==> src/rtl/vector_issue_sequencer.sv <==
// vector_issue_sequencer
// Takes one decoded vector instruction from Decode and walks it through the
// execute/memory datapath as LANES-wide element beats. ALU instructions issue
// one beat per cycle; loads and stores hold each beat until memory acknowledges.
// Decode is stalled until the instruction retires or is killed.
module vector_issue_sequencer #(
    parameter int VLEN  = 16,
    parameter int LANES = 4,
    parameter int REG_W = 3,
    parameter int IDX_W = $clog2(VLEN),
    parameter int VL_W  = $clog2(VLEN) + 1
) (
    input  logic             clk,
    input  logic             rst,
    input  logic             issue_valid,
    input  logic [5:0]       issue_opcode,
    input  logic [REG_W-1:0] issue_vd,
    input  logic [REG_W-1:0] issue_vs1,
    input  logic [REG_W-1:0] issue_vs2,
    input  logic [VL_W-1:0]  issue_vl,
    output logic             issue_ready,
    output logic             stall_decode,
    input  logic             kill,
    output logic             beat_valid,
    output logic [5:0]       beat_opcode,
    output logic [REG_W-1:0] beat_vd,
    output logic [REG_W-1:0] beat_vs1,
    output logic [REG_W-1:0] beat_vs2,
    output logic [IDX_W-1:0] beat_idx,
    output logic [LANES-1:0] lane_mask,
    output logic             beat_last,
    output logic             vreg_we,
    output logic             mem_req,
    output logic             mem_we,
    input  logic             mem_ack,
    output logic             done
);

    localparam logic [5:0] OP_VLOAD  = 6'b110000;
    localparam logic [5:0] OP_VSTORE = 6'b110001;
    // Wide enough for element arithmetic up to VLEN + LANES without wrapping.
    localparam int CW = VL_W + 1;

    typedef enum logic [1:0] {
        ST_IDLE = 2'd0,
        ST_ALU  = 2'd1,
        ST_MEM  = 2'd2,
        ST_DONE = 2'd3
    } state_t;

    state_t           state_r;
    state_t           state_nxt_s;
    logic [5:0]       opcode_r;
    logic [REG_W-1:0] vd_r;
    logic [REG_W-1:0] vs1_r;
    logic [REG_W-1:0] vs2_r;
    logic [VL_W-1:0]  vl_r;
    logic [IDX_W-1:0] beat_cnt_r;

    logic             accept_s;
    logic             issue_is_mem_s;
    logic             is_store_s;
    logic             advance_s;
    logic             last_s;
    logic [VL_W-1:0]  vl_clamp_s;
    logic [CW-1:0]    nbeats_s;
    logic [CW-1:0]    cnt_ext_s;
    logic [CW-1:0]    idx_wide_s;

    // Instruction acceptance and per-instruction derived quantities.
    assign accept_s       = (state_r == ST_IDLE) & issue_valid & issue_opcode[5] & ~kill;
    assign issue_is_mem_s = (issue_opcode == OP_VLOAD) | (issue_opcode == OP_VSTORE);
    assign is_store_s     = (opcode_r == OP_VSTORE);
    assign vl_clamp_s     = (issue_vl > VL_W'(VLEN)) ? VL_W'(VLEN) : issue_vl;
    assign nbeats_s       = ({1'b0, vl_r} + CW'(LANES - 1)) / CW'(LANES);
    assign cnt_ext_s      = CW'(beat_cnt_r);
    assign idx_wide_s     = cnt_ext_s * CW'(LANES);
    assign last_s         = ((cnt_ext_s + CW'(1)) == nbeats_s);
    assign advance_s      = (state_r == ST_ALU) | ((state_r == ST_MEM) & mem_ack);

    // Decode handshake: busy whenever an instruction is in flight.
    assign issue_ready  = (state_r == ST_IDLE);
    assign stall_decode = (state_r != ST_IDLE) | (issue_valid & issue_opcode[5] & ~issue_ready);

    assign beat_opcode = opcode_r;
    assign beat_vd     = vd_r;
    assign beat_vs1    = vs1_r;
    assign beat_vs2    = vs2_r;

    // State register, captured instruction fields and beat counter.
    always_ff @(posedge clk) begin
        if (rst) begin
            state_r    <= ST_IDLE;
            opcode_r   <= 6'd0;
            vd_r       <= {REG_W{1'b0}};
            vs1_r      <= {REG_W{1'b0}};
            vs2_r      <= {REG_W{1'b0}};
            vl_r       <= {VL_W{1'b0}};
            beat_cnt_r <= {IDX_W{1'b0}};
        end else begin
            state_r <= state_nxt_s;
            if (accept_s) begin
                opcode_r   <= issue_opcode;
                vd_r       <= issue_vd;
                vs1_r      <= issue_vs1;
                vs2_r      <= issue_vs2;
                vl_r       <= vl_clamp_s;
                beat_cnt_r <= {IDX_W{1'b0}};
            end else if (advance_s && !last_s) begin
                beat_cnt_r <= beat_cnt_r + IDX_W'(1);
            end
        end
    end

    // Next-state: kill returns to IDLE from any busy state without retiring.
    always_comb begin
        state_nxt_s = state_r;
        case (state_r)
            ST_IDLE: begin
                if (accept_s) begin
                    if (vl_clamp_s == {VL_W{1'b0}}) begin
                        state_nxt_s = ST_DONE;
                    end else if (issue_is_mem_s) begin
                        state_nxt_s = ST_MEM;
                    end else begin
                        state_nxt_s = ST_ALU;
                    end
                end else begin
                    state_nxt_s = ST_IDLE;
                end
            end
            ST_ALU: begin
                if (kill) begin
                    state_nxt_s = ST_IDLE;
                end else if (last_s) begin
                    state_nxt_s = ST_DONE;
                end else begin
                    state_nxt_s = ST_ALU;
                end
            end
            ST_MEM: begin
                if (kill) begin
                    state_nxt_s = ST_IDLE;
                end else if (mem_ack && last_s) begin
                    state_nxt_s = ST_DONE;
                end else begin
                    state_nxt_s = ST_MEM;
                end
            end
            ST_DONE: begin
                state_nxt_s = ST_IDLE;
            end
            default: begin
                state_nxt_s = ST_IDLE;
            end
        endcase
    end

    // Beat outputs; element index, mask and last flag read as zero between beats.
    always_comb begin
        beat_valid = 1'b0;
        beat_idx   = {IDX_W{1'b0}};
        lane_mask  = {LANES{1'b0}};
        beat_last  = 1'b0;
        vreg_we    = 1'b0;
        mem_req    = 1'b0;
        mem_we     = 1'b0;
        done       = 1'b0;
        case (state_r)
            ST_ALU: begin
                beat_valid = 1'b1;
                vreg_we    = 1'b1;
            end
            ST_MEM: begin
                beat_valid = 1'b1;
                mem_req    = 1'b1;
                mem_we     = is_store_s;
                vreg_we    = ~is_store_s & mem_ack;
            end
            ST_DONE: begin
                done = 1'b1;
            end
            default: begin
                done = 1'b0;
            end
        endcase
        if (beat_valid) begin
            beat_idx  = idx_wide_s[IDX_W-1:0];
            beat_last = last_s;
            for (int i = 0; i < LANES; i++) begin
                lane_mask[i] = ((idx_wide_s + CW'(i)) < {1'b0, vl_r});
            end
        end else begin
            beat_last = 1'b0;
        end
    end

endmodule

==> config.mk <==
export PLATFORM = ihp-sg13g2
export DESIGN_NAME = vector_issue_sequencer
export DESIGN_NICKNAME = d
export VERILOG_FILES = /design/src/rtl/vector_issue_sequencer.sv
export SDC_FILE = /design/constraint.sdc
export NUM_CORES = 1
export LEC_CHECK = 0
export ABC_AREA = 1
export BUFFER_PORTS_ARGS = -buffer_cell sg13g2_buf_1
export CORE_UTILIZATION = 51
export DETAILED_ROUTE_END_ITERATION = 8
export GPL_TIMING_DRIVEN = 0
export PLACE_DENSITY = 0.92
export SKIP_CTS_REPAIR_TIMING = 1
export SLEW_MARGIN = 10
export SYNTH_ARGS = -nofsm -noshare
export SYNTH_HDL_FRONTEND = slang
export SYNTH_SLANG_ARGS = --single-unit
==> constraint.sdc <==
create_clock -name clk -period 1.5 [get_ports clk]
set_clock_uncertainty 0.15 [all_clocks]
set_input_delay 0 -clock clk [delete_from_list [all_inputs] [get_ports clk]]
set_output_delay 0 -clock clk [all_outputs]
set_load 0.05 [all_outputs]
After elaboration in Yosys (flattened, before gate mapping)

Index checks and enable logic that the tools add are counted.

Word-level logic and storage cells: 63
Register bits: 26
Bits of input ports: 25
Output and inout port bits: 31

Bitwise operators: 13
Reductions and logical operators: 8
Multiplexer cells: 17
$add $sub $neg: 6
Equality and inequality tests: 7
Order comparisons: 5

Operators with widths:

| cell                                                 | count |
|---|---|
| less-than comparator 6 x 5 -> 1 bit                  | 4 |
| == test 6 bit, second input constant                 | 3 |
| adder 6 x 2 -> 6 bit, second input constant          | 2 |
| 2-to-1 mux 2 bit                                     | 6 |
| 2-to-1 mux 4 bit                                     | 2 |
| one-hot mux 2 bit (4 select lines)                   | 1 |
| bitwise AND 1 bit                                    | 7 |
| adder 5 x 2 -> 6 bit, second input constant          | 1 |
| adder 6 x 1 -> 6 bit, second input constant          | 1 |
| 2-to-1 mux 1 bit                                     | 6 |
| adder 4 x 1 -> 5 bit, second input constant          | 1 |
| == test 5 x 4 -> 1 bit                               | 1 |
| greater-than comparator 5 bit, second input constant | 1 |
| zero test 5 bit                                      | 1 |
| 2-to-1 mux 5 bit                                     | 1 |
| adder 4 x 1 -> 4 bit, second input constant          | 1 |
| == test 2 bit, second input constant                 | 2 |
| OR reduction 2 bit                                   | 2 |
| NOT 1 bit                                            | 3 |
| bitwise OR 1 bit                                     | 3 |
| == test 2 x 1 -> 1 bit, second input constant        | 1 |
| logical AND 1 bit                                    | 2 |
| zero test 2 bit                                      | 1 |
| one-hot mux 1 bit (2 select lines)                   | 1 |
| 2 further kinds                                      | 2 |

Longest topological paths before layout

Depth after elaboration: 6
Mapped depth: 12

Worst setup path after synthesis

OpenSTA, ideal clock, no wires.

Path type: register to output
From: reg state_r[1]
To: out lane_mask[2]
Data required time: 1350 ps
Cell stages (with the launch flop): 9
Arrival: 1793 ps
Path slack: -443 ps
Path buffers: 0
Cells stage by stage: dfrbpq_1 -> inv_1 -> nor2_2 -> nor2_1 -> inv_1 -> nand3_1 -> a21oi_1 -> inv_1 -> a21oi_1

Cells in the longest elaborated chain, start to end: 4
Elaborated cells on any way between the ends: 5

Ends and longest elaborated chain:

| item                                                           | RTL line | source |
|---|---|---|
| from (decl)                                                    | 51       | `state_t state_r;` |
| from (signal assigned)                                         | 101      | `state_r <= state_nxt_s;` |
| == test 2 x 1 -> 1 bit / == test 2 bit (equally long branches) | 169      | `case (state_r)` |
| OR reduction 2 bit (no source line) *                          | -        |  |
| 2-to-1 mux 1 bit *                                             | 169      |  |
| net beat_valid                                                 | 24       | `output logic beat_valid,` |
| 2-to-1 mux 4 bit *                                             | 187      | `if (beat_valid) begin` |
| to (decl)                                                      | 30       | `output logic [LANES-1:0] lane_mask,` |

Mark *: on every way through the listed nets, which the timed path passes. The rest lies on a longest branch.

Worst setup path after layout

From: reg vl_r[0]
To: out beat_last

Cells in the longest elaborated chain, start to end: 3

Ends and longest elaborated chain:

| item                   | RTL line | source |
|---|---|---|
| from (decl)            | 57       | `logic [VL_W-1:0] vl_r;` |
| from (signal assigned) | 98       | `vl_r <= {VL_W{1'b0}};` |
| from (signal assigned) | 107      | `vl_r <= vl_clamp_s;` |
| adder 5 x 2 -> 6 bit   | 75       | `assign nbeats_s = ({1'b0, vl_r} + CW'(LANES - 1)) / CW'(LANES);` |
| == test 5 x 4 -> 1 bit | 78       | `assign last_s = ((cnt_ext_s + CW'(1)) == nbeats_s);` |
| 2-to-1 mux 1 bit       | 187      |  |
| to (decl)              | 31       | `output logic beat_last,` |

Every way passes these cells.

==> summary.md <==
| Metric | Value |
|---|---|
| Status | completed |
| Crit-path leading delay family | simple AND/OR/NAND/NOR gates |
| Clk network pwr share | 19.5% |
| Max-Cap Viols | 0 |
| Final setup violation count | 0 |
| Fmax | 704.1 MHz |
| Die area | 11600 um^2 |
| Worst EP arrival | 1.27 ns |
| Crit-path max FO | 8 |
| # rows | 18 |
| Netlist cell types | 23 |
| Total congestion overflow | 0 |
| CTS sink cnt | 26 |
| DR vias | 1692 |
| Die width | 107.7 um |
| Tap cells | 0 |
| Static leakage | 94.33 nW |
| RePlAce Congestion | 0.4933 |
| Initial Util | 55.04% |
| Sum Neg Setup Slack | 0 ns |
| Cell mode on critical path | nand2_1 |
| Initial DRC Count | 113 |
| Worst slew pin tran | 0.2313 ns |
| DP Area | 3319 um^2 |
| Post-synthesis xor/xnor area fraction | 2.692% |
| Tmin final | 1.420 ns |
| Area grow syn2layout | 41.32% |
| FF+latch count, synth | 26 |
| Data required, critical path | 1.35 ns |
| Post-synthesis mux area share | 0% |
| Synthesized area per cell | 13.28 um^2 |
| Core Area | 4899 um^2 |
| Hold Path Class | in2reg |
| Vias in the first global route | 1491 |
| Largest net degree at the start of global routing | 9 |
| Share of cells above drive strength 1 | 5.956% |
| CP max stage cell | dfrbpq_1 |
| YS warnings | 1 |
| Pwr Total | 1.461 mW |
| CTS Buffer Depth | 2 |
| Sequential fraction of the synthesis area | 47.24% |
| Compound-cell area share of the yosys netlist | 16.95% |
| Cell Chain, Critical Path | nor2_2 -> nor2b_2 -> nand2_1 -> nand2_1 -> nand3_1 -> nand2_1 -> nand3_1 -> buf_4 -> nor2_1 -> buf_4 |
| Startpoint types | flip-flop |
| Main combinational cell family by area after synthesis | simple AND/OR/NAND/NOR gates |
| VDD IR max | 3.535 mV |
| Cells after synthesis | 203 |
| CP Class | reg2out |
| Metal4 Routed Length | 390 um |
| Crit. End Element | output port |
| Die height | 107.7 um |
| Most frequent cells in the layout | 66 x buf_1, 38 x inv_1, 30 x nand2_1 |
| HPWL after detailed placement | 4.824 mm |
| Fin area | 3810 um^2 |
| WL Metal3 | 2.599 mm |
| Switching part of the total power | 20.11% |
| Final hold vios | 0 |
| Area of the multi-input gates | 1156 um^2 |
| Simple-Gate Fraction of Synth Area | 22.68% |
| CTS tree | built |
| Routed len/inst | 21.22 um |
| Combinational fraction of design power | 13.6% |
| Filler instances | 202 |
| Fin nets | 344 |
| Most common cell after layout, fill and taps aside | buf_1 |
| Worst Path Buf+Inv | 2 |
| Final Max Slew Viols | 0 |
| Boundary pin count | 56 |
| Skew-Pair Late Insertion Delay | 0.20 ns |
| WL Metal2 | 3.767 mm |
| Final worst path period share | 94.68% |
| Seq pwr share | 66.9% |
| IO buf count | 52 |
| Rel. slew slack | 90.78% |
| Total GRT Usage | 7.294% |
| Root buffer cell | buf_4 |
| H-tree levels | 2 |
| DRT antenna net count | 0 |
| Reg clk slew, reported paths | 0.05 ns |
| Internal power | 1.167 mW |
| RSZ-0062 raised after global routing | yes |
| TritonCTS Buffers | 5 |
| Pins over their fanout limit | 0 |
| Cell Area, Synth | 2696 um^2 |
| Initial antenna violation count | 0 |
| DRC viols | 0 |
| Sw Pwr | 0.2937 mW |
| Worst path max stage delay | 0.22 ns |
| Final WL | 6.769 mm |
| N_diodes | 0 |
| Register area | 1279 um^2 |
| Vias per cell | 5.304 |
| First-pass GRT wire length | 9.086 mm |
| PwrDens | 383.4 nW/um^2 |
| DRT Pass-1 Iters | 4 |
-- metrics by stage --
step	hold WS, ns	setup slack (ns)	util [%]	std cells
after CTS	-0.1816	-0.01519	69.44	293
after global routing	0.001400	-0.03281	77.78	319
after detailed placement	0.03361	0.1666	67.74	286
after floorplan	-0.03750	0.004724	-	229
final	0.001096	0.07980	77.78	319
after global placement	0.02865	0.1959	67.00	281
-- cell usage after synthesis --
master,number,area share (%)
inv_1,37,7.5
nand2_1,30,8.1
a21oi_1,26,8.7
dfrbpq_1,26,47
nor2_1,23,6.2
o21ai_1,17,5.7
nand3_1,11,3.7
buf_1,7,1.9
a22oi_1,5,2.0
xor2_1,3,1.6
and2_1,2,0.67
nand4_1,2,0.81
nor2_2,2,0.81
nor3_1,2,0.67
xnor2_1,2,1.1
a21o_1,1,0.47
and3_1,1,0.47
buf_4,1,0.54
nand2_2,1,0.40
nor2b_2,1,0.47
nor4_1,1,0.40
tiehi,1,0.27
tielo,1,0.27
-- path summary, 6_finish.rpt --
check	startpoint	to	slack, ns	cells past startpoint
max reg2reg	vl_r[0]	beat_cnt_r[0]	0.17	11
min	issue_opcode[5]	state_r[0]	0.001	4
max	vl_r[0]	beat_last	0.08	10
min reg2reg	beat_vd[0]	beat_vd[0]	0.15	2
-- worst reg2reg max path, stage by stage, from the launching register on --
cell,delay (ns)
dfrbpq_1,0.22
nor2_2,0.07
nor2b_2,0.09
nand2_1,0.11
nand2_1,0.05
nand3_1,0.07
nand2_1,0.06
nand3_1,0.08
buf_4,0.11
nand2_2,0.05
nand2_1,0.06
a21oi_1,0.08
-- flip-flops by register name, summed over array words and instances, names as in the netlist --
signal and cells:
vl_r 5, beat_vd 3, beat_opcode 6, beat_cnt_r 4, state_r 2, beat_vs1 3, beat_vs2 3
-- per-layer routing --
layer | global-route usage, % | vias up | share of wire [%]
Metal1 | - | 873 | -
Metal3 | 10.63 | 74 | 38
Metal2 | 19.40 | 739 | 56
Metal5 | 0 | - | 0.18
Metal4 | 0.2541 | 6 | 5.8
-- cells by family after synthesis --
logic type | Yosys count
and+or+nand+nor | 76
DFF | 26
other | 2
buffers and inverters | 45
AOI/OAI and AO/OA | 49
xor gates and xnor gates | 5
-- cell type report --
type | count | area share [%]
buffer | 8 | 1.714
timing repair buffer | 83 | 21.43
clock inverter | 2 | 0.2857
clock buffer | 5 | 1.905
sequential | 26 | 33.57
multi-input combinational | 130 | 30.33
tie | 28 | 5.333
inverter | 37 | 5.429
-- power by group through the flow --
stage	sequential (mW)	combinational [mW]	clock, mW
final	0.977	0.199	0.285
after global routing	0.977	0.215	0.317
after CTS	0.975	0.157	0.287
after detailed placement	0.989	0.157	0
after global placement	0.987	0.149	0
after floorplan	1.02	0.0761	0
Note: power is estimated with default switching activity, not from simulation.
